This design was run with a modified .lib file in place of the original IHP SG13G2 PDK's. Gate delays, capacitances and power were changed (see the excerpt below), so these are not the results of the original IHP SG13G2. The PDK's .lef, .gds and wire RC files are unchanged.

[src/rtl/spi_slave_if.sv]
// -----------------------------------------------------------------------------
// spi_slave_if
//
// SPI slave front-end placed between an SPI master and the RAM/register block.
// Each frame is 2 command bits followed by a DATA_W-bit payload. The frame is
// sampled on rising clk while ss_n is low. A read-address frame arms a later
// read-data frame. That read-data frame then returns DATA_W bits on MISO after a
// tx_valid/tx_ready handshake.
//
// Parameters
//   DATA_W     payload bits per frame (>= 2); a frame is DATA_W+2 bits long
//   LSB_FIRST  0: payload MSB-first on MOSI and MISO, 1: LSB-first
//
// Ports
//   clk                 system clock, also the SPI bit clock (rising edge)
//   rst_n               asynchronous active-low reset
//   ss_n                slave select, active low
//   MOSI                serial data in
//   MISO                serial data out (0 whenever not shifting)
//   rx_data             last complete frame {cmd[1:0], payload}
//   rx_valid            one-cycle strobe: rx_data was just loaded
//   tx_data             read data to return on MISO
//   tx_valid            tx_data is valid
//   tx_ready            slave can accept tx_data
//   frame_err           one-cycle strobe: ss_n rose during an unfinished frame
//   dbg_state_o         current FSM state (debug)
//   dbg_rd_addr_seen_o  read-address frame seen, read-data pending (debug)
//
// Handshake: tx_data is taken on a rising edge where tx_valid and tx_ready are
// both 1. tx_ready stays high until that edge and tx_valid is ignored while
// tx_ready is 0. Nothing is retracted by the slave except on ss_n rising.
// -----------------------------------------------------------------------------
module spi_slave_if #(
  parameter int          DATA_W    = 8,
  parameter int unsigned LSB_FIRST = 0
) (
  input  logic              clk,
  input  logic              rst_n,
  input  logic              ss_n,
  input  logic              MOSI,
  output logic              MISO,
  output logic [DATA_W+1:0] rx_data,
  output logic              rx_valid,
  input  logic [DATA_W-1:0] tx_data,
  input  logic              tx_valid,
  output logic              tx_ready,
  output logic              frame_err,
  output logic [2:0]        dbg_state_o,
  output logic              dbg_rd_addr_seen_o
);

  localparam logic [2:0] IDLE      = 3'd0;
  localparam logic [2:0] CHK_CMD   = 3'd1;
  localparam logic [2:0] WRITE     = 3'd2;
  localparam logic [2:0] READ_ADD  = 3'd3;
  localparam logic [2:0] READ_DATA = 3'd4;

  // Transmit sub-phase inside READ_DATA once the frame itself is complete.
  localparam logic [1:0] TX_NONE  = 2'd0;
  localparam logic [1:0] TX_WAIT  = 2'd1;
  localparam logic [1:0] TX_SHIFT = 2'd2;
  localparam logic [1:0] TX_DONE  = 2'd3;

  localparam int CNT_W    = $clog2(DATA_W + 3);
  localparam int TX_CNT_W = $clog2(DATA_W + 1);

  localparam logic [CNT_W-1:0]    FRAME_LEN = CNT_W'(DATA_W + 2);
  localparam logic [CNT_W-1:0]    LAST_BIT  = CNT_W'(DATA_W + 1);
  localparam logic [CNT_W-1:0]    CMD0_BIT  = CNT_W'(1);
  localparam logic [TX_CNT_W-1:0] TX_LEN    = TX_CNT_W'(DATA_W);

  logic [2:0]          state_q, state_d;
  logic [CNT_W-1:0]    bit_cnt_q, bit_cnt_d;     // frame bits sampled so far
  logic                cmd1_q, cmd1_d;
  logic                cmd0_q, cmd0_d;
  logic [DATA_W-1:0]   pay_q, pay_d;
  logic [DATA_W+1:0]   rx_data_q, rx_data_d;
  logic                rx_valid_q, rx_valid_d;
  logic                rd_seen_q, rd_seen_d;
  logic [1:0]          tx_phase_q, tx_phase_d;
  logic [DATA_W-1:0]   tx_sr_q, tx_sr_d;
  logic [TX_CNT_W-1:0] tx_cnt_q, tx_cnt_d;      // MISO bits driven so far
  logic                miso_q, miso_d;
  logic                frame_err_q, frame_err_d;

  // Bit-order dependent shift helpers.
  logic [DATA_W-1:0] pay_shift;
  logic              tx_load_bit;
  logic [DATA_W-1:0] tx_load_sr;
  logic              tx_next_bit;
  logic [DATA_W-1:0] tx_next_sr;

  always_comb begin
    if (LSB_FIRST != 0) begin
      pay_shift   = {MOSI, pay_q[DATA_W-1:1]};
      tx_load_bit = tx_data[0];
      tx_load_sr  = tx_data >> 1;
      tx_next_bit = tx_sr_q[0];
      tx_next_sr  = tx_sr_q >> 1;
    end else begin
      pay_shift   = {pay_q[DATA_W-2:0], MOSI};
      tx_load_bit = tx_data[DATA_W-1];
      tx_load_sr  = tx_data << 1;
      tx_next_bit = tx_sr_q[DATA_W-1];
      tx_next_sr  = tx_sr_q << 1;
    end
  end

  always_comb begin
    state_d     = state_q;
    bit_cnt_d   = bit_cnt_q;
    cmd1_d      = cmd1_q;
    cmd0_d      = cmd0_q;
    pay_d       = pay_q;
    rx_data_d   = rx_data_q;
    rx_valid_d  = 1'b0;
    rd_seen_d   = rd_seen_q;
    tx_phase_d  = tx_phase_q;
    tx_sr_d     = tx_sr_q;
    tx_cnt_d    = tx_cnt_q;
    miso_d      = 1'b0;
    frame_err_d = 1'b0;

    if (ss_n) begin
      // Deselect wins over everything, including a same-edge handshake.
      state_d    = IDLE;
      bit_cnt_d  = '0;
      tx_phase_d = TX_NONE;
      if (state_q != IDLE) begin
        if (bit_cnt_q != FRAME_LEN) begin
          frame_err_d = 1'b1;
        end else if (state_q == READ_DATA) begin
          if (tx_phase_q == TX_SHIFT && tx_cnt_q == TX_LEN) begin
            // Last MISO bit already spent its full cycle on the line.
            rd_seen_d = 1'b0;
          end else if (tx_phase_q != TX_DONE) begin
            frame_err_d = 1'b1;
          end
        end
      end
    end else begin
      case (state_q)
        IDLE: begin
          state_d   = CHK_CMD;
          bit_cnt_d = '0;
        end
        CHK_CMD: begin
          cmd1_d    = MOSI;
          bit_cnt_d = CMD0_BIT;
          if (!MOSI)          state_d = WRITE;
          else if (rd_seen_q) state_d = READ_DATA;
          else                state_d = READ_ADD;
        end
        WRITE, READ_ADD, READ_DATA: begin
          if (bit_cnt_q != FRAME_LEN) begin
            bit_cnt_d = bit_cnt_q + CNT_W'(1);
            if (bit_cnt_q == CMD0_BIT) cmd0_d = MOSI;
            else                       pay_d  = pay_shift;
            if (bit_cnt_q == LAST_BIT) begin
              rx_data_d  = {cmd1_q, cmd0_q, pay_shift};
              rx_valid_d = 1'b1;
              if (state_q == READ_ADD) rd_seen_d = 1'b1;
            end
          end else if (state_q == READ_DATA) begin
            case (tx_phase_q)
              TX_NONE: tx_phase_d = TX_WAIT;
              TX_WAIT: begin
                if (tx_valid) begin
                  miso_d     = tx_load_bit;
                  tx_sr_d    = tx_load_sr;
                  tx_cnt_d   = TX_CNT_W'(1);
                  tx_phase_d = TX_SHIFT;
                end
              end
              TX_SHIFT: begin
                if (tx_cnt_q == TX_LEN) begin
                  tx_phase_d = TX_DONE;
                  rd_seen_d  = 1'b0;
                end else begin
                  miso_d   = tx_next_bit;
                  tx_sr_d  = tx_next_sr;
                  tx_cnt_d = tx_cnt_q + TX_CNT_W'(1);
                end
              end
              default: ;
            endcase
          end
          // WRITE / READ_ADD past the frame: extra MOSI bits are ignored.
        end
        default: state_d = IDLE;
      endcase
    end
  end

  always_ff @(posedge clk or negedge rst_n) begin
    if (!rst_n) begin
      state_q     <= IDLE;
      bit_cnt_q   <= '0;
      cmd1_q      <= 1'b0;
      cmd0_q      <= 1'b0;
      pay_q       <= '0;
      rx_data_q   <= '0;
      rx_valid_q  <= 1'b0;
      rd_seen_q   <= 1'b0;
      tx_phase_q  <= TX_NONE;
      tx_sr_q     <= '0;
      tx_cnt_q    <= '0;
      miso_q      <= 1'b0;
      frame_err_q <= 1'b0;
    end else begin
      state_q     <= state_d;
      bit_cnt_q   <= bit_cnt_d;
      cmd1_q      <= cmd1_d;
      cmd0_q      <= cmd0_d;
      pay_q       <= pay_d;
      rx_data_q   <= rx_data_d;
      rx_valid_q  <= rx_valid_d;
      rd_seen_q   <= rd_seen_d;
      tx_phase_q  <= tx_phase_d;
      tx_sr_q     <= tx_sr_d;
      tx_cnt_q    <= tx_cnt_d;
      miso_q      <= miso_d;
      frame_err_q <= frame_err_d;
    end
  end

  assign MISO               = miso_q;
  assign rx_data            = rx_data_q;
  assign rx_valid           = rx_valid_q;
  assign tx_ready           = (tx_phase_q == TX_WAIT);
  assign frame_err          = frame_err_q;
  assign dbg_state_o        = state_q;
  assign dbg_rd_addr_seen_o = rd_seen_q;

endmodule

[config.mk]
export PLATFORM = ihp-sg13g2
export DESIGN_NAME = spi_slave_if
export DESIGN_NICKNAME = d
export VERILOG_FILES = /design/src/rtl/spi_slave_if.sv
export SDC_FILE = /design/constraint.sdc
export NUM_CORES = 1
export LEC_CHECK = 0
export BUFFER_PORTS_ARGS = -buffer_cell sg13g2_buf_2
export CORE_MARGIN = 30
export CORE_UTILIZATION = 30
export CTS_BUF_LIST = sg13g2_buf_16
export CTS_CLUSTER_SIZE = 4
export DETAILED_ROUTE_END_ITERATION = 6
export LIB_FILES = /design/modified/sg13g2_stdcell_typ_1p20V_25C.lib
export PLACE_DENSITY = 0.54
export SLEW_MARGIN = 20
export SYNTH_ARGS = -nofsm -noshare
export SYNTH_HDL_FRONTEND = slang
export SYNTH_SLANG_ARGS = --single-unit
[constraint.sdc]
create_clock -name clk -period 2.56 [get_ports clk]
set_clock_uncertainty 0.05 [all_clocks]
set_input_delay 0.128 -clock clk [delete_from_list [all_inputs] [get_ports clk]]
set_output_delay 0.128 -clock clk [all_outputs]
set_load 0.02 [all_outputs]
[ihp-sg13g2_excerpts/config.mk]
# Excerpt of ihp-sg13g2/config.mk
# A value set with ?= is a default, which the design's own settings replace.
export DONT_USE_CELLS += \
sg13g2_lgcp_1 \
sg13g2_sighold \
sg13g2_slgcp_1 \
sg13g2_dfrbp_2
export CORE_MARGIN ?= 17.5
export PLACE_DENSITY ?= 0.65
export MIN_ROUTING_LAYER    ?= Metal2
export MAX_ROUTING_LAYER    ?= Metal5
[ihp-sg13g2_excerpts/tech.lef]
# Excerpt of ihp-sg13g2/lef/sg13g2_tech.lef
LAYER Metal2
  TYPE ROUTING ;
  DIRECTION VERTICAL ;
  PITCH 0.48 ;
  WIDTH 0.20 ;
END Metal2
LAYER Metal3
  TYPE ROUTING ;
  DIRECTION HORIZONTAL ;
  PITCH 0.42 ;
  WIDTH 0.20 ;
END Metal3
LAYER Metal4
  TYPE ROUTING ;
  DIRECTION VERTICAL ;
  PITCH 0.48 ;
  WIDTH 0.20 ;
END Metal4
LAYER Metal5
  TYPE ROUTING ;
  DIRECTION HORIZONTAL ;
  PITCH 0.42 ;
  WIDTH 0.20 ;
END Metal5
# Excerpt of ihp-sg13g2/lef/sg13g2_stdcell.lef
SITE CoreSite
  CLASS CORE ;
  SIZE 0.48 BY 3.78 ;
END CoreSite
[ihp-sg13g2_excerpts/setRC.tcl]
# Excerpt of ihp-sg13g2/setRC.tcl
# kohm/um and pF/um, for estimates until the routed wires are extracted.
set_layer_rc -layer Metal2 -resistance 2.53519E-03 -capacitance 1.69121E-04
set_layer_rc -layer Metal3 -resistance 1.54329E-03 -capacitance 1.82832E-04
set_layer_rc -layer Metal4 -resistance 6.31424E-04 -capacitance 1.66454E-04
set_layer_rc -layer Metal5 -resistance 6.84051E-04 -capacitance 8.57431E-05
set_wire_rc -signal -resistance 2.07259E-03 -capacitance 1.73072E-04
set_wire_rc -clock -resistance 2.48603E-03 -capacitance 1.44812E-04
[ihp-sg13g2_excerpts/modified/cells.lib]
/* modified .lib: these are not the original PDK's values */
/* An excerpt, not the whole library; the values are the modified ones that the flow read. It holds,
   for a selection of cell families, the type with the most total area after synthesis of the first
   run. Some cells of the worst setup path after synthesis of the first run are included. Some of
   that path's arcs have their delay table, with only the index points near the path's slews and
   loads. Where several tables fit an arc's edges, the slowest sets its delay; tables that set no
   delay on this path are left out. The other tables are samples, cut to their first index points.
   Other cells, attributes and tables are omitted. */
/* /design/modified/sg13g2_stdcell_typ_1p20V_25C.lib (modified) */
library (sg13g2_stdcell_typ_1p20V_25C) {
  delay_model : table_lookup;
  capacitive_load_unit (1,pf);
  leakage_power_unit : "1pW";
  time_unit : "1ns";
  voltage_unit : "1V";
  nom_voltage : 1.2;
  power_lut_template (POWER_7x7ds1) {
    variable_1 : input_transition_time;
    variable_2 : total_output_net_capacitance;
  }
  lu_table_template (TIMING_DELAY_7x7ds1) {
    variable_1 : input_net_transition;
    variable_2 : total_output_net_capacitance;
  }
  power_lut_template (passive_POWER_7x1ds1) {
    variable_1 : input_transition_time;
  }
  cell (sg13g2_a21oi_1) {
    area : 9.072;
    cell_leakage_power : 162.557;
    pin (Y) {
      direction : "output";
      function : "!((A1*A2)+B1)";
    }
    pin (A1) {
      direction : "input";
      capacitance : 0.00283308;
    }
    pin (A2) {
      direction : "input";
      capacitance : 0.00286652;
    }
    pin (B1) {
      direction : "input";
      capacitance : 0.00270559;
    }
  }
  cell (sg13g2_a21oi_2) {
    area : 14.5152;
    pin (Y) {
      direction : "output";
      function : "!((A1*A2)+B1)";
      timing () {
        related_pin : "B1";
        timing_sense : negative_unate;
        timing_type : combinational;
        when : "(A1 * !A2)";
        cell_rise (TIMING_DELAY_7x7ds1) {
          index_1 ("0.0186, 0.0966");
          index_2 ("0.001, 0.0468, 0.078");
          values ( \
            "0.0671327, 0.295921, 0.447112", \
            "0.110311, 0.354765, 0.506346" \
          );
        }
      }
    }
    pin (A1) {
      direction : "input";
      capacitance : 0.00546426;
    }
    pin (A2) {
      direction : "input";
      capacitance : 0.00571546;
    }
    pin (B1) {
      direction : "input";
      capacitance : 0.0053017;
    }
  }
  cell (sg13g2_and2_1) {
    area : 9.072;
    cell_leakage_power : 294.485;
    pin (X) {
      direction : "output";
      function : "(A*B)";
      timing () {
        related_pin : "A";
        timing_sense : positive_unate;
        timing_type : combinational;
        cell_rise (TIMING_DELAY_7x7ds1) {
          index_1 ("0.0186, 0.0966");
          index_2 ("0.001, 0.0234, 0.039");
          values ( \
            "0.104087, 0.212079, 0.280692", \
            "0.154625, 0.264145, 0.332639" \
          );
        }
      }
    }
    pin (A) {
      direction : "input";
      capacitance : 0.00185607;
    }
    pin (B) {
      direction : "input";
      capacitance : 0.00185137;
    }
  }
  cell (sg13g2_buf_8) {
    area : 23.5872;
    cell_leakage_power : 1759.43;
    pin (X) {
      direction : "output";
      function : "A";
      timing () {
        related_pin : "A";
        timing_sense : positive_unate;
        timing_type : combinational;
        cell_fall (TIMING_DELAY_7x7ds1) {
          index_1 ("0.0966, 0.174");
          index_2 ("0.001, 0.1872");
          values ( \
            "0.199394, 0.332232", \
            "0.248625, 0.385769" \
          );
        }
      }
    }
    pin (A) {
      direction : "input";
      capacitance : 0.00839446;
    }
  }
  cell (sg13g2_dfrbpq_1) {
    area : 48.9888;
    cell_leakage_power : 1199.71;
    pin (Q) {
      direction : "output";
      function : "IQ";
      timing () {
        related_pin : "CLK";
        timing_sense : non_unate;
        timing_type : rising_edge;
        cell_fall (TIMING_DELAY_7x7ds1) {
          index_1 ("0.0186, 0.0966");
          index_2 ("0.0234, 0.039");
          values ( \
            "0.349227, 0.407031", \
            "0.412245, 0.470277" \
          );
        }
      }
    }
    pin (CLK) {
      direction : "input";
      capacitance : 0.0025758;
      internal_power () {
        rise_power (passive_POWER_7x1ds1) {
          index_1 ("0.0186, 0.0966");
          values ( \
            "0.00607574, 0.00586328" \
          );
        }
      }
    }
    pin (D) {
      direction : "input";
      capacitance : 0.00132025;
    }
    pin (RESET_B) {
      direction : "input";
      capacitance : 0.00473059;
    }
    ff (IQ,IQN) {
      clear : "RESET_B'";
      clocked_on : "CLK";
      next_state : "D";
    }
  }
  cell (sg13g2_inv_1) {
    area : 5.4432;
    cell_leakage_power : 84.4243;
    pin (Y) {
      direction : "output";
      function : "!(A)";
      timing () {
        related_pin : "A";
        timing_sense : negative_unate;
        timing_type : combinational;
        cell_rise (TIMING_DELAY_7x7ds1) {
          index_1 ("0.0186, 0.0966, 0.174");
          index_2 ("0.001, 0.0234");
          values ( \
            "0.0372221, 0.153663", \
            "0.0720985, 0.230556", \
            "0.0895213, 0.291464" \
          );
        }
      }
    }
    pin (A) {
      direction : "input";
      capacitance : 0.00232263;
    }
  }
  cell (sg13g2_mux2_1) {
    area : 18.144;
    cell_leakage_power : 583.823;
    pin (X) {
      direction : "output";
      function : "(!S*A0)+(S*A1)";
      timing () {
        related_pin : "S";
        timing_sense : negative_unate;
        timing_type : combinational;
        when : "(A0 * !A1)";
        cell_fall (TIMING_DELAY_7x7ds1) {
          index_1 ("0.174, 0.3294");
          index_2 ("0.001, 0.0234, 0.039");
          values ( \
            "0.274438, 0.367997, 0.419682", \
            "0.31777, 0.411463, 0.463007" \
          );
        }
      }
      internal_power () {
        related_pin : "S";
        rise_power (POWER_7x7ds1) {
          index_1 ("0.0186, 0.0966, 0.174");
          index_2 ("0.001, 0.0234");
          values ( \
            "0.00689835, 0.0071876", \
            "0.00682893, 0.00710351", \
            "0.00680521, 0.00702599" \
          );
        }
      }
    }
    pin (A0) {
      direction : "input";
      capacitance : 0.00222444;
    }
    pin (A1) {
      direction : "input";
      capacitance : 0.00230769;
    }
    pin (S) {
      direction : "input";
      capacitance : 0.00404025;
    }
  }
  cell (sg13g2_nand3_1) {
    area : 9.072;
    cell_leakage_power : 133.393;
    pin (Y) {
      direction : "output";
      function : "!(A*B*C)";
    }
    pin (A) {
      direction : "input";
      capacitance : 0.00227502;
    }
    pin (B) {
      direction : "input";
      capacitance : 0.0023775;
    }
    pin (C) {
      direction : "input";
      capacitance : 0.00235354;
    }
  }
  cell (sg13g2_nand4_1) {
    area : 10.8864;
    pin (Y) {
      direction : "output";
      function : "!(A*B*C*D)";
      timing () {
        related_pin : "B";
        timing_sense : negative_unate;
        timing_type : combinational;
        cell_fall (TIMING_DELAY_7x7ds1) {
          index_1 ("0.0966, 0.174, 0.3294");
          index_2 ("0.001, 0.0234");
          values ( \
            "0.180614, 0.523079", \
            "0.214897, 0.579567", \
            "0.264432, 0.6823" \
          );
        }
      }
    }
    pin (A) {
      direction : "input";
      capacitance : 0.00226811;
    }
    pin (B) {
      direction : "input";
      capacitance : 0.00237817;
    }
    pin (C) {
      direction : "input";
      capacitance : 0.00239297;
    }
    pin (D) {
      direction : "input";
      capacitance : 0.00236948;
    }
  }
  cell (sg13g2_nor2_1) {
    area : 7.2576;
    cell_leakage_power : 99.5082;
    pin (Y) {
      direction : "output";
      function : "!(A+B)";
    }
    pin (A) {
      direction : "input";
      capacitance : 0.00288865;
    }
    pin (B) {
      direction : "input";
      capacitance : 0.00277311;
    }
  }
  cell (sg13g2_nor2_2) {
    area : 10.8864;
    pin (Y) {
      direction : "output";
      function : "!(A+B)";
      timing () {
        related_pin : "B";
        timing_sense : negative_unate;
        timing_type : combinational;
        cell_rise (TIMING_DELAY_7x7ds1) {
          index_1 ("0.0186, 0.0966");
          index_2 ("0.001, 0.0234, 0.039");
          values ( \
            "0.042864, 0.137058, 0.200065", \
            "0.0711872, 0.183874, 0.248296" \
          );
        }
      }
    }
    pin (A) {
      direction : "input";
      capacitance : 0.00551315;
    }
    pin (B) {
      direction : "input";
      capacitance : 0.0053241;
    }
  }
  cell (sg13g2_o21ai_1) {
    area : 9.072;
    cell_leakage_power : 243.149;
    pin (Y) {
      direction : "output";
      function : "!((A1+A2)*B1)";
      timing () {
        related_pin : "A1";
        timing_sense : negative_unate;
        timing_type : combinational;
        cell_rise (TIMING_DELAY_7x7ds1) {
          index_1 ("0.0186, 0.0966");
          index_2 ("0.001, 0.0234, 0.039");
          values ( \
            "0.124994, 0.418182, 0.61894", \
            "0.178301, 0.47878, 0.680067" \
          );
        }
      }
      internal_power () {
        related_pin : "B1";
        rise_power (POWER_7x7ds1) {
          index_1 ("0.0186, 0.0966");
          index_2 ("0.001, 0.0234, 0.039");
          values ( \
            "0.000880331, 0.00114729, 0.00114333", \
            "0.000800608, 0.0010246, 0.00104486" \
          );
        }
      }
    }
    pin (A1) {
      direction : "input";
      capacitance : 0.00293325;
    }
    pin (A2) {
      direction : "input";
      capacitance : 0.00290632;
    }
    pin (B1) {
      direction : "input";
      capacitance : 0.00279238;
    }
  }
  cell (sg13g2_or4_1) {
    area : 14.5152;
    cell_leakage_power : 206.021;
    pin (X) {
      direction : "output";
      function : "(A+B+C+D)";
      timing () {
        related_pin : "A";
        timing_sense : positive_unate;
        timing_type : combinational;
        cell_rise (TIMING_DELAY_7x7ds1) {
          index_1 ("0.0186, 0.0966");
          index_2 ("0.001, 0.0234");
          values ( \
            "0.116186, 0.235969", \
            "0.190284, 0.309803" \
          );
        }
      }
    }
    pin (A) {
      direction : "input";
      capacitance : 0.00227731;
    }
    pin (B) {
      direction : "input";
      capacitance : 0.00219749;
    }
    pin (C) {
      direction : "input";
      capacitance : 0.00216866;
    }
    pin (D) {
      direction : "input";
      capacitance : 0.00209642;
    }
  }
  cell (sg13g2_xnor2_1) {
    area : 14.5152;
    cell_leakage_power : 255.145;
    pin (Y) {
      direction : "output";
      function : "!(A^B)";
      timing () {
        related_pin : "A";
        timing_sense : non_unate;
        timing_type : combinational;
        cell_rise (TIMING_DELAY_7x7ds1) {
          index_1 ("0.0186, 0.0966, 0.174");
          index_2 ("0.001, 0.0234");
          values ( \
            "0.102265, 0.35046", \
            "0.154043, 0.410936", \
            "0.186209, 0.46317" \
          );
        }
      }
    }
    pin (A) {
      direction : "input";
      capacitance : 0.00550935;
    }
    pin (B) {
      direction : "input";
      capacitance : 0.00498654;
    }
  }
}
The following results are with the modified .lib, not the original.
The excerpt's cells in the synthesized netlist of the first run.
Instances and area: dfrbpq_1 (count 43, area of all instances 2106.5 um^2); mux2_1 (count 30, area of all instances 544.3 um^2); o21ai_1 (count 16, area of all instances 145.2 um^2); nand3_1 (count 10, area of all instances 90.7 um^2); nand4_1 (count 7, area of all instances 76.2 um^2); and2_1 (count 8, area of all instances 72.6 um^2); a21oi_1 (count 7, area of all instances 63.5 um^2); nor2_1 (count 8, area of all instances 58.1 um^2); buf_8 (count 2, area of all instances 47.2 um^2); inv_1 (count 6, area of all instances 32.7 um^2); a21oi_2 (count 2, area of all instances 29.0 um^2); or4_1 (count 2, area of all instances 29.0 um^2); xnor2_1 (count 2, area of all instances 29.0 um^2); nor2_2 (count 1, area of all instances 10.9 um^2); types not in the excerpt (18) (count 46, area of all instances 464.4 um^2); total (count 190, area of all instances 3799.3 um^2).

Cell delays on the worst setup path before layout of the first run. No wires, ideal clock.

Kind: register to register. Launch clock arrival: 0.0000 ns.

Arc by arc: dfrbpq_1 (timing arc CLK to Q, edges rise to fall, slew at the input 0.0000 ns, output load 0.0282 pF, arc delay 0.3522 ns, arrival at the output 0.3522 ns); buf_8 (timing arc A to X, edges fall to fall, slew at the input 0.1555 ns, output load 0.0268 pF, arc delay 0.2557 ns, arrival at the output 0.6079 ns); nor2_2 (timing arc B to Y, edges fall to rise, slew at the input 0.0614 ns, output load 0.0154 pF, arc delay 0.1258 ns, arrival at the output 0.7336 ns); nand4_1 (timing arc B to Y, edges rise to fall, slew at the input 0.1466 ns, output load 0.0035 pF, arc delay 0.2422 ns, arrival at the output 0.9758 ns); buf_4 (timing arc A to X, edges fall to fall, slew at the input 0.1689 ns, output load 0.0204 pF, arc delay 0.2725 ns, arrival at the output 1.2483 ns); a21oi_2 (timing arc B1 to Y, edges fall to rise, slew at the input 0.0720 ns, output load 0.0316 pF, arc delay 0.2568 ns, arrival at the output 1.5051 ns); mux2_1 (timing arc S to X, edges rise to fall, slew at the input 0.2650 ns, output load 0.0013 pF, arc delay 0.3012 ns, arrival at the output 1.8063 ns).

Arrival time: 1.8063 ns. Data required time: 2.2973 ns. Path slack: 0.4910 ns.

The following results are with the modified .lib, not the original.
==> results of run 1 <==
==> report_power, final <==
group / switching [mW] / internal (mW) / total (mW)
registers: 0.0271 / 0.546 / 0.573
clock network: 0.211 / 0.486 / 0.697
logic: 0.0526 / 0.0486 / 0.101
total: 0.291 / 1.08 / 1.37
==> cells in the mapped netlist (2+ instances only) <==
cell              n  area (µm²)
sg13g2_dfrbpq_1  43        2110
sg13g2_mux2_1    30         544
sg13g2_o21ai_1   16         145
sg13g2_nand3_1   10        90.7
sg13g2_and2_1     8        72.6
sg13g2_nand2_1    8        58.1
sg13g2_nor2_1     8        58.1
sg13g2_a21oi_1    7        63.5
sg13g2_nand2b_1   7        63.5
sg13g2_nand4_1    7        76.2
sg13g2_inv_1      6        32.7
sg13g2_nor2b_1    6        54.4
sg13g2_nor3_1     5        45.4
sg13g2_a21o_1     2        25.4
sg13g2_a21oi_2    2        29.0
sg13g2_a22oi_1    2        21.7
sg13g2_buf_1      2        14.5
sg13g2_buf_4      2        29.0
sg13g2_buf_8      2        47.2
sg13g2_nor4_1     2        21.8
sg13g2_or3_1      2        25.4
sg13g2_or4_1      2        29.0
sg13g2_xnor2_1    2        29.0
==> cell type report <==
class	instances	area (µm²)
timing repair buffer	47	428
sequential	43	2110
inverter	6	32.7
fill	771	7700
clock inverter	5	27.2
clock buffer	9	408
multi-input combinational	134	1560
==> registers in the layout (all words and copies together), names as in the netlist, 2 cells and up <==
signal	flops
bit_cnt_q	4
dbg_state_o	3
pay_q	7
rx_data	10
tx_cnt_q	4
tx_phase_q	2
tx_sr_q	7
==> worst max-delay path: cells and delay by family (launching register included) <==
family,cells,cell delay [ns]
muxes,1,0.21
and+or+nand+nor,3,1.05
buffers and inverters,1,0.36
DFF,1,0.37
==> per-stage QoR <==
stage                     hold slack [ns]  instance area (µm²)   util  cells
after floorplan                     0.240                 3800      -    190
after global placement              0.433                 4130  0.337    230
after detailed placement            0.437                 4130  0.337    230
after CTS                          0.0423                 4560  0.372    244
after global routing               0.0827                 4560  0.372    244
final                              0.0643                 4560  0.372    244
==> cells by family after synthesis <==
logic type / share of synthesized area
AO/OA/AOI/OAI: 0.0750
XOR/XNOR: 0.00764
buffers and inverters: 0.0349
flip-flops: 0.554
multiplexers: 0.143
AND/OR/NAND/NOR: 0.185
==> path summary, 6_finish.rpt <==
check,startpoint,endpoint,slack (ns)
worst max register to register,bit_cnt_q[1],rx_data[7],0.32
worst min register to register,rx_data[5],rx_data[5],0.47
worst min-delay path,tx_data[0],tx_sr_q[1],0.06
worst max-delay path,bit_cnt_q[1],rx_data[7],0.32
min in group asynchronous,rst_n,MISO,0.23
max in group asynchronous,rst_n,bit_cnt_q[3],1.33
==> per-layer routing <==
layer | global-route usage | vias to the layer above
Metal2 | 0.0771 | 684
Metal1 | - | 821
Metal4 | 0 | 0
Metal3 | 0.0535 | 10
Metal5 | 0 | -
==> metrics.txt, run 1 <==
# TYPE chip_impl_metric gauge
chip_impl_info{name="cts_tree",value="built"} 1
chip_impl_metric{name="yosysWarnings",unit=""} 1
chip_impl_metric{name="final_period_minus_worst_setup_slack",unit="ns"} 2.24
chip_impl_metric{name="lkg_pwr",unit="nW"} 708
chip_impl_metric{name="synth-seq-cells",unit=""} 43
chip_impl_metric{name="postSynthCellCount",unit=""} 190
chip_impl_metric{name="syn_avg_cell_area",unit="µm²"} 20.0
chip_impl_metric{name="detail-route-antenna-nets",unit=""} 0
chip_impl_metric{name="place.gp.congestion",unit=""} 0.497
chip_impl_metric{name="worst_hold_path.num_cells",unit=""} 3
chip_impl_metric{name="drc",unit=""} 0
chip_impl_metric{name="cellPowerDensity",unit="nW/µm²"} 301
chip_impl_metric{name="drt-pass1-iter-count",unit=""} 4
chip_impl_metric{name="postCtsResizedCells",unit=""} 0
chip_impl_info{name="end_kind",value="flop"} 1
chip_impl_metric{name="grt_max_degree",unit=""} 9
chip_impl_metric{name="worst_max_slew_pin_slew",unit="ns"} 0.478
chip_impl_metric{name="number_of_max_fanout_violations_in_the_final_report",unit=""} 0
chip_impl_metric{name="die_height",unit="µm"} 173
chip_impl_metric{name="initial_standard_cell_utilization_of_the_core",unit=""} 0.310
chip_impl_metric{name="postSynthNetCount",unit=""} 203
chip_impl_metric{name="vias",unit=""} 1515
chip_impl_info{name="timing.hold.worst.class",value="primary input to flop"} 1
chip_impl_metric{name="floorplan.tapcells",unit=""} 0
chip_impl_metric{name="routed_via_density",unit=""} 6.21
chip_impl_metric{name="final_hold_vios",unit=""} 0
chip_impl_info{name="critPathSlowestCell",value="sg13g2_nand2b_1"} 1
chip_impl_info{name="cts-root-buf",value="sg13g2_buf_16"} 1
chip_impl_metric{name="mappedNetlistArea",unit="µm²"} 3800
chip_impl_metric{name="detailed_place_hpwl",unit="µm"} 5100
chip_impl_metric{name="routed_wire_length_on_metal3",unit="µm"} 3160
chip_impl_metric{name="cts.sink_count",unit=""} 43
chip_impl_info{name="most-common-layout-cells",value="sg13g2_dfrbpq_1, sg13g2_mux2_1, sg13g2_buf_2, sg13g2_o21ai_1, sg13g2_buf_1"} 1
chip_impl_metric{name="yosysSeqAreaShare",unit=""} 0.554
chip_impl_metric{name="finalWorstSetupSlack",unit="ns"} 0.323
chip_impl_info{name="final_common_cell",value="sg13g2_dfrbpq_1"} 1
chip_impl_metric{name="detail_route.iter0.violations",unit=""} 73
chip_impl_metric{name="n_antenna_cell",unit=""} 0
chip_impl_info{name="topRoutingLayerUsed",value="Metal4"} 1
chip_impl_metric{name="cts_hold_buffers",unit=""} 0
chip_impl_metric{name="num-nets-final",unit=""} 254
chip_impl_info{name="synth_top_flop_cell",value="sg13g2_dfrbpq_1"} 1
chip_impl_metric{name="critical_path.max_fanout",unit=""} 7
chip_impl_metric{name="final-setup-viol-count",unit=""} 0
chip_impl_metric{name="critPathMaxStageDelay",unit="ns"} 0.49
chip_impl_metric{name="clock_transition_at_the_registers_of_the_reported_paths",unit="ns"} 0.05
chip_impl_metric{name="vdd_ir_drop_max",unit="mV"} 5.96
chip_impl_metric{name="wire_per_inst",unit="µm"} 27.4
chip_impl_metric{name="row_count",unit=""} 29
chip_impl_metric{name="die_x",unit="µm"} 173
chip_impl_metric{name="grt_overflow",unit=""} 0
chip_impl_info{name="unrepaired_setup_endpoints_after_global_routing",value="no"} 1
chip_impl_metric{name="grt_pass1_wl",unit="µm"} 10400
chip_impl_info{name="timing_worst_setup_path_type",value="flop to flop"} 1
chip_impl_metric{name="fin_total_pwr",unit="mW"} 1.37
chip_impl_metric{name="timing.final.max_slew_violations",unit=""} 0
chip_impl_metric{name="wl_metal2",unit="µm"} 3470
chip_impl_metric{name="grt_antenna_before_repair",unit=""} 0
chip_impl_metric{name="synth.distinct_cells",unit=""} 32
chip_impl_metric{name="area_growth",unit="%"} 20.1
chip_impl_metric{name="route.final.wire_length",unit="µm"} 6690
chip_impl_info{name="critical_path.startpoint_type",value="flop"} 1
chip_impl_metric{name="area_of_the_die",unit="µm²"} 29800
chip_impl_metric{name="dr_wl_metal4",unit="µm"} 53
chip_impl_metric{name="htree_num_levels",unit=""} 3
chip_impl_metric{name="tritoncts.num_buffers",unit=""} 9
chip_impl_metric{name="worst-endpoint-required",unit="ns"} 2.67
chip_impl_metric{name="clock_path_buffers",unit=""} 2
chip_impl_info{name="run_status",value="finished clean"} 1
chip_impl_info{name="cpMostUsedCell",value="sg13g2_nand2b_1"} 1
chip_impl_metric{name="number_of_max_cap_violations",unit=""} 0
chip_impl_metric{name="first_global_vias",unit=""} 1636
chip_impl_metric{name="timing.fmax",unit="GHz"} 0.447
chip_impl_metric{name="insertion_delay",unit="ns"} 0.36
chip_impl_metric{name="coreArea",unit="µm²"} 12300
chip_impl_metric{name="dpl_worst_slack",unit="ns"} 0.333
chip_impl_metric{name="fin_setup_tns",unit="ns"} 0
chip_impl_metric{name="period_share",unit=""} 0.874
chip_impl_metric{name="grtUsageTotal",unit=""} 0.0320
chip_impl_metric{name="io-pin-count",unit=""} 31
chip_impl_metric{name="worst_max_slew_margin_expressed_relative_to_the_limit",unit=""} 0.809
chip_impl_metric{name="critical_path_at",unit="ns"} 2.35
chip_impl_metric{name="post_route_cells_drive_above_1_share",unit=""} 0.197
chip_impl_metric{name="timing.reg2reg.worst_path_depth",unit=""} 5
chip_impl_metric{name="port_buffers",unit=""} 30
chip_impl_info{name="path_cells",value="nand2b_1 -> nor3_1 -> nand2b_1 -> buf_8 -> mux2_1"} 1
chip_impl_metric{name="post-cts-setup-buffer-count",unit=""} 0
Note: power is estimated with default switching activity, not from simulation.
==> run 2, diff against run 1 <==
--- a/config.mk
+++ b/config.mk
@@ -5,6 +5,7 @@
 export SDC_FILE = /design/constraint.sdc
 export NUM_CORES = 1
 export LEC_CHECK = 0
+export ABC_AREA = 1
 export BUFFER_PORTS_ARGS = -buffer_cell sg13g2_buf_2
 export CORE_MARGIN = 30
 export CORE_UTILIZATION = 30
@@ -12,7 +13,8 @@
 export CTS_CLUSTER_SIZE = 4
 export DETAILED_ROUTE_END_ITERATION = 6
 export LIB_FILES = /design/modified/sg13g2_stdcell_typ_1p20V_25C.lib
-export PLACE_DENSITY = 0.54
+export PLACE_DENSITY = 0.53
+export SETUP_SLACK_MARGIN = 0.5
 export SLEW_MARGIN = 20
 export SYNTH_ARGS = -nofsm -noshare
 export SYNTH_HDL_FRONTEND = slang
The following results are with the modified .lib, not the original.
==> run 2 against run 1 <==
Clock power about the same. Worst setup slack better by 0.22 ns. Utilization rose by 0.57 points. Maximum frequency rose by 11%. Synthesized area up 13%. Register-to-register slack improved by 0.22 ns. First-iteration DRC count decreased by 21%. Wire length up 12%. Power is 0.33% lower. Critical path type unchanged. Largest cell class unchanged.
==> metrics.txt, run 2 <==
# TYPE chip_impl_metric gauge
chip_impl_metric{name="route.final.wire_length",unit="µm"} 7490
chip_impl_metric{name="tritoncts.num_buffers",unit=""} 9
chip_impl_metric{name="grt_max_degree",unit=""} 9
chip_impl_metric{name="yosysSeqAreaShare",unit=""} 0.492
chip_impl_metric{name="vias",unit=""} 1833
chip_impl_info{name="cts_tree",value="built"} 1
chip_impl_info{name="final_common_cell",value="sg13g2_nor2_1"} 1
chip_impl_metric{name="routed_wire_length_on_metal3",unit="µm"} 3210
chip_impl_info{name="hold_path_startpoint",value="MOSI"} 1
chip_impl_metric{name="use_metal3",unit=""} 0.0545
chip_impl_metric{name="yosysWarnings",unit=""} 1
chip_impl_info{name="synth_area_leaders",value="sg13g2_dfrbpq_1, sg13g2_nor2_1, sg13g2_nor2_2, sg13g2_a21oi_1, sg13g2_inv_1"} 1
chip_impl_info{name="cp-startpoint",value="dbg_state_o[2]"} 1
chip_impl_info{name="critPathSlowestCell",value="sg13g2_dfrbpq_1"} 1
chip_impl_info{name="cts-root-buf",value="sg13g2_buf_16"} 1
chip_impl_metric{name="die_height",unit="µm"} 179
chip_impl_metric{name="multi_input_comb_area",unit="µm²"} 1730
chip_impl_info{name="most-common-layout-cells",value="sg13g2_nor2_1, sg13g2_dfrbpq_1, sg13g2_inv_1, sg13g2_buf_2, sg13g2_nor2_2"} 1
chip_impl_metric{name="worst_max_slew_pin_slew",unit="ns"} 0.446
chip_impl_info{name="synth_top_flop_cell",value="sg13g2_dfrbpq_1"} 1
chip_impl_metric{name="coreArea",unit="µm²"} 13900
chip_impl_info{name="critical_path.startpoint_type",value="flop"} 1
chip_impl_metric{name="fillCellCount",unit=""} 920
chip_impl_info{name="timing.rr.end",value="rx_data[7]"} 1
chip_impl_metric{name="worst_hold_path.num_cells",unit=""} 3
chip_impl_metric{name="grt_antenna_before_repair",unit=""} 0
chip_impl_metric{name="critical_path.max_fanout",unit=""} 4
chip_impl_metric{name="row_count",unit=""} 31
chip_impl_metric{name="placedInstanceArea",unit="µm²"} 4560
chip_impl_metric{name="syn_avg_cell_area",unit="µm²"} 15.2
chip_impl_info{name="unrepaired_setup_endpoints_after_global_routing",value="yes"} 1
chip_impl_metric{name="synth.distinct_cells",unit=""} 23
chip_impl_metric{name="netSwitchingPower",unit="mW"} 0.300
chip_impl_metric{name="grt_use_metal4",unit=""} 0
chip_impl_metric{name="switching_share",unit=""} 0.220
chip_impl_metric{name="final_period_minus_worst_setup_slack",unit="ns"} 2.01
chip_impl_metric{name="grtUsageTotal",unit=""} 0.0323
chip_impl_info{name="synth_top_area_cell",value="sg13g2_dfrbpq_1"} 1
chip_impl_metric{name="area.sequential",unit="µm²"} 2110
chip_impl_info{name="crit-reg2reg-launch",value="dbg_state_o[2]"} 1
chip_impl_metric{name="vdd_ir_drop_max",unit="mV"} 2.79
chip_impl_metric{name="worst_max_slew_margin_expressed_relative_to_the_limit",unit=""} 0.822
chip_impl_metric{name="first_global_vias",unit=""} 1885
chip_impl_metric{name="drt-pass1-iter-count",unit=""} 4
chip_impl_metric{name="final_hold_vios",unit=""} 0
chip_impl_metric{name="synth_top_area_share",unit=""} 0.492
chip_impl_info{name="timing_worst_setup_path_type",value="flop to flop"} 1
chip_impl_metric{name="detail_route.iter0.violations",unit=""} 58
chip_impl_metric{name="number_of_max_cap_violations",unit=""} 0
chip_impl_metric{name="clock_path_buffers",unit=""} 2
chip_impl_metric{name="timing.reg2reg.worst_path_depth",unit=""} 7
chip_impl_metric{name="layout.cell_area.non_filler",unit="µm²"} 5270
chip_impl_metric{name="clk_network_pwr_share",unit=""} 0.507
chip_impl_metric{name="mappedNetlistArea",unit="µm²"} 4280
chip_impl_metric{name="port_buffers",unit=""} 30
chip_impl_info{name="synth.most_common_cell",value="sg13g2_nor2_1"} 1
chip_impl_metric{name="area_growth",unit="%"} 23.1
chip_impl_metric{name="place.gp.congestion",unit=""} 0.498
chip_impl_metric{name="timing.fmax",unit="GHz"} 0.497
chip_impl_metric{name="finalHoldWorstSlack",unit="ns"} 0.0506
chip_impl_metric{name="fin_total_pwr",unit="mW"} 1.37
chip_impl_info{name="path_cells",value="inv_2 -> nor2_1 -> nor2_2 -> nand2_2 -> nor2_2 -> buf_1 -> mux2_1"} 1
chip_impl_metric{name="post_route_cells_drive_above_1_share",unit=""} 0.350
chip_impl_metric{name="detailed_place_hpwl",unit="µm"} 5690
chip_impl_metric{name="routed_via_density",unit=""} 5.13
chip_impl_metric{name="fin_setup_tns",unit="ns"} 0
chip_impl_metric{name="synth-seq-cells",unit=""} 43
chip_impl_metric{name="insertion_delay",unit="ns"} 0.36
chip_impl_metric{name="period_share",unit=""} 0.787
chip_impl_metric{name="dr_wl_metal4",unit="µm"} 51
chip_impl_metric{name="die_x",unit="µm"} 179
chip_impl_metric{name="cellPowerDensity",unit="nW/µm²"} 259
chip_impl_metric{name="area_of_the_die",unit="µm²"} 32200
chip_impl_metric{name="grt_util_metal2",unit=""} 0.0768
chip_impl_info{name="whs_endpoint",value="cmd1_q"} 1
chip_impl_metric{name="critPathMaxStageDelay",unit="ns"} 0.37
chip_impl_info{name="end_kind",value="flop"} 1
chip_impl_metric{name="io-pin-count",unit=""} 31
chip_impl_metric{name="lkg_pwr",unit="nW"} 781
chip_impl_metric{name="cts_hold_buffers",unit=""} 0
chip_impl_metric{name="detail-route-antenna-nets",unit=""} 0
chip_impl_metric{name="wire_per_inst",unit="µm"} 21.0
chip_impl_metric{name="n_antenna_cell",unit=""} 0
chip_impl_metric{name="number_of_max_fanout_violations_in_the_final_report",unit=""} 0
chip_impl_info{name="synth.cells.most_frequent",value="sg13g2_nor2_1, sg13g2_dfrbpq_1, sg13g2_inv_1"} 1
chip_impl_info{name="run_status",value="finished clean"} 1
chip_impl_metric{name="largest_register_ff_count",unit=""} 10
chip_impl_metric{name="num-nets-final",unit=""} 367
chip_impl_metric{name="critical_path_at",unit="ns"} 2.13
chip_impl_metric{name="postSynthCellCount",unit=""} 282
chip_impl_metric{name="drc",unit=""} 0
chip_impl_metric{name="htree_num_levels",unit=""} 3
chip_impl_metric{name="cts.sink_count",unit=""} 43
chip_impl_metric{name="wl_metal2",unit="µm"} 4230
chip_impl_metric{name="initial_standard_cell_utilization_of_the_core",unit=""} 0.307
chip_impl_metric{name="timing.final.max_slew_violations",unit=""} 0
chip_impl_metric{name="share_comb_of_total_power",unit=""} 0.083
chip_impl_metric{name="clock_transition_at_the_registers_of_the_reported_paths",unit="ns"} 0.05
chip_impl_metric{name="final_core_util",unit=""} 0.378
chip_impl_info{name="global_route.peak_usage_layer",value="Metal2"} 1
chip_impl_metric{name="grt_pass1_wl",unit="µm"} 11300
chip_impl_metric{name="power.share.sequential",unit=""} 0.410
chip_impl_metric{name="worst-endpoint-required",unit="ns"} 2.68
chip_impl_info{name="cpMostUsedCell",value="sg13g2_nor2_2"} 1
chip_impl_metric{name="grt_overflow",unit=""} 0
chip_impl_metric{name="ff2ff_setup_slack",unit="ns"} 0.55
chip_impl_info{name="timing.hold.worst.class",value="primary input to flop"} 1
chip_impl_metric{name="internal_power",unit="mW"} 1.07
chip_impl_metric{name="postSynthNetCount",unit=""} 295
chip_impl_metric{name="floorplan.tapcells",unit=""} 0
chip_impl_metric{name="final-setup-viol-count",unit=""} 0
[run 2: logic make-up after synthesis]
kind of cell | Yosys count | synth area share
and+or+nand+nor | 138 | 0.298
buffers and inverters | 58 | 0.110
DFF | 43 | 0.492
AOI/OAI and AO/OA | 38 | 0.0813
xor gates and xnor gates | 3 | 0.0102
muxes | 2 | 0.00847
[run 2: worst max-delay path by stage]
| stage | endpoint | depth (start not counted) | slack [ns] |
|---|---|---|---|
| 5_1_grt | rx_data[5] | 8 | 0.39 |
| 4_1_cts | rx_data[8] | 7 | 0.46 |
| 2_1_floorplan | tx_cnt_q[3] | 9 | 0.69 |
| 3_3_place_gp | tx_cnt_q[0] | 10 | 0.38 |
| 3_5_place_dp | tx_cnt_q[0] | 10 | 0.33 |
| 6_report | rx_data[7] | 7 | 0.55 |
[run 2: power by group through the flow]
stage / Sequential, mW / Combinational (mW) / Clock, mW
floorplan: 0.566 / 0.0644 / 0
global placement: 0.568 / 0.104 / 0
detailed placement: 0.570 / 0.105 / 0
CTS: 0.561 / 0.110 / 0.708
global route: 0.566 / 0.133 / 0.731
finish: 0.560 / 0.114 / 0.694
[run 2: timing repair]
action / in CTS / in global routing
setup buffers: 5 / 13
setup endpoints to repair: 20 / 27
gates resized for setup: 7 / 19
pin swaps: 2 / 3
[run 2: area by class of cell]
cell class	instances	area share
Sequential cell	43	0.401
Timing Repair Buffer	69	0.129
Inverter	50	0.0585
Clock buffer	9	0.0775
Clock inverter	5	0.00516
Multi-Input combinational cell	181	0.328
[run 2: critical path, delay by kind of cell, from the launching register on]
kind / cells / cell delay, ns
and+or+nand+nor: 4 / 0.65
muxes: 1 / 0.27
buffers and inverters: 2 / 0.47
DFF: 1 / 0.37
[run 2: metrics by stage]
stage,setup WS (ns),std cells
final,0.546,357
after floorplan,0.691,282
after detailed placement,0.325,325
after global placement,0.379,325
after global routing,0.387,357
after CTS,0.465,344
[run 2: metal layers]
layer   up-vias  part of all wire
Metal1     1045                 -
Metal5        -                 0
Metal3       16              0.43
Metal4        0            0.0068
Metal2      772              0.56
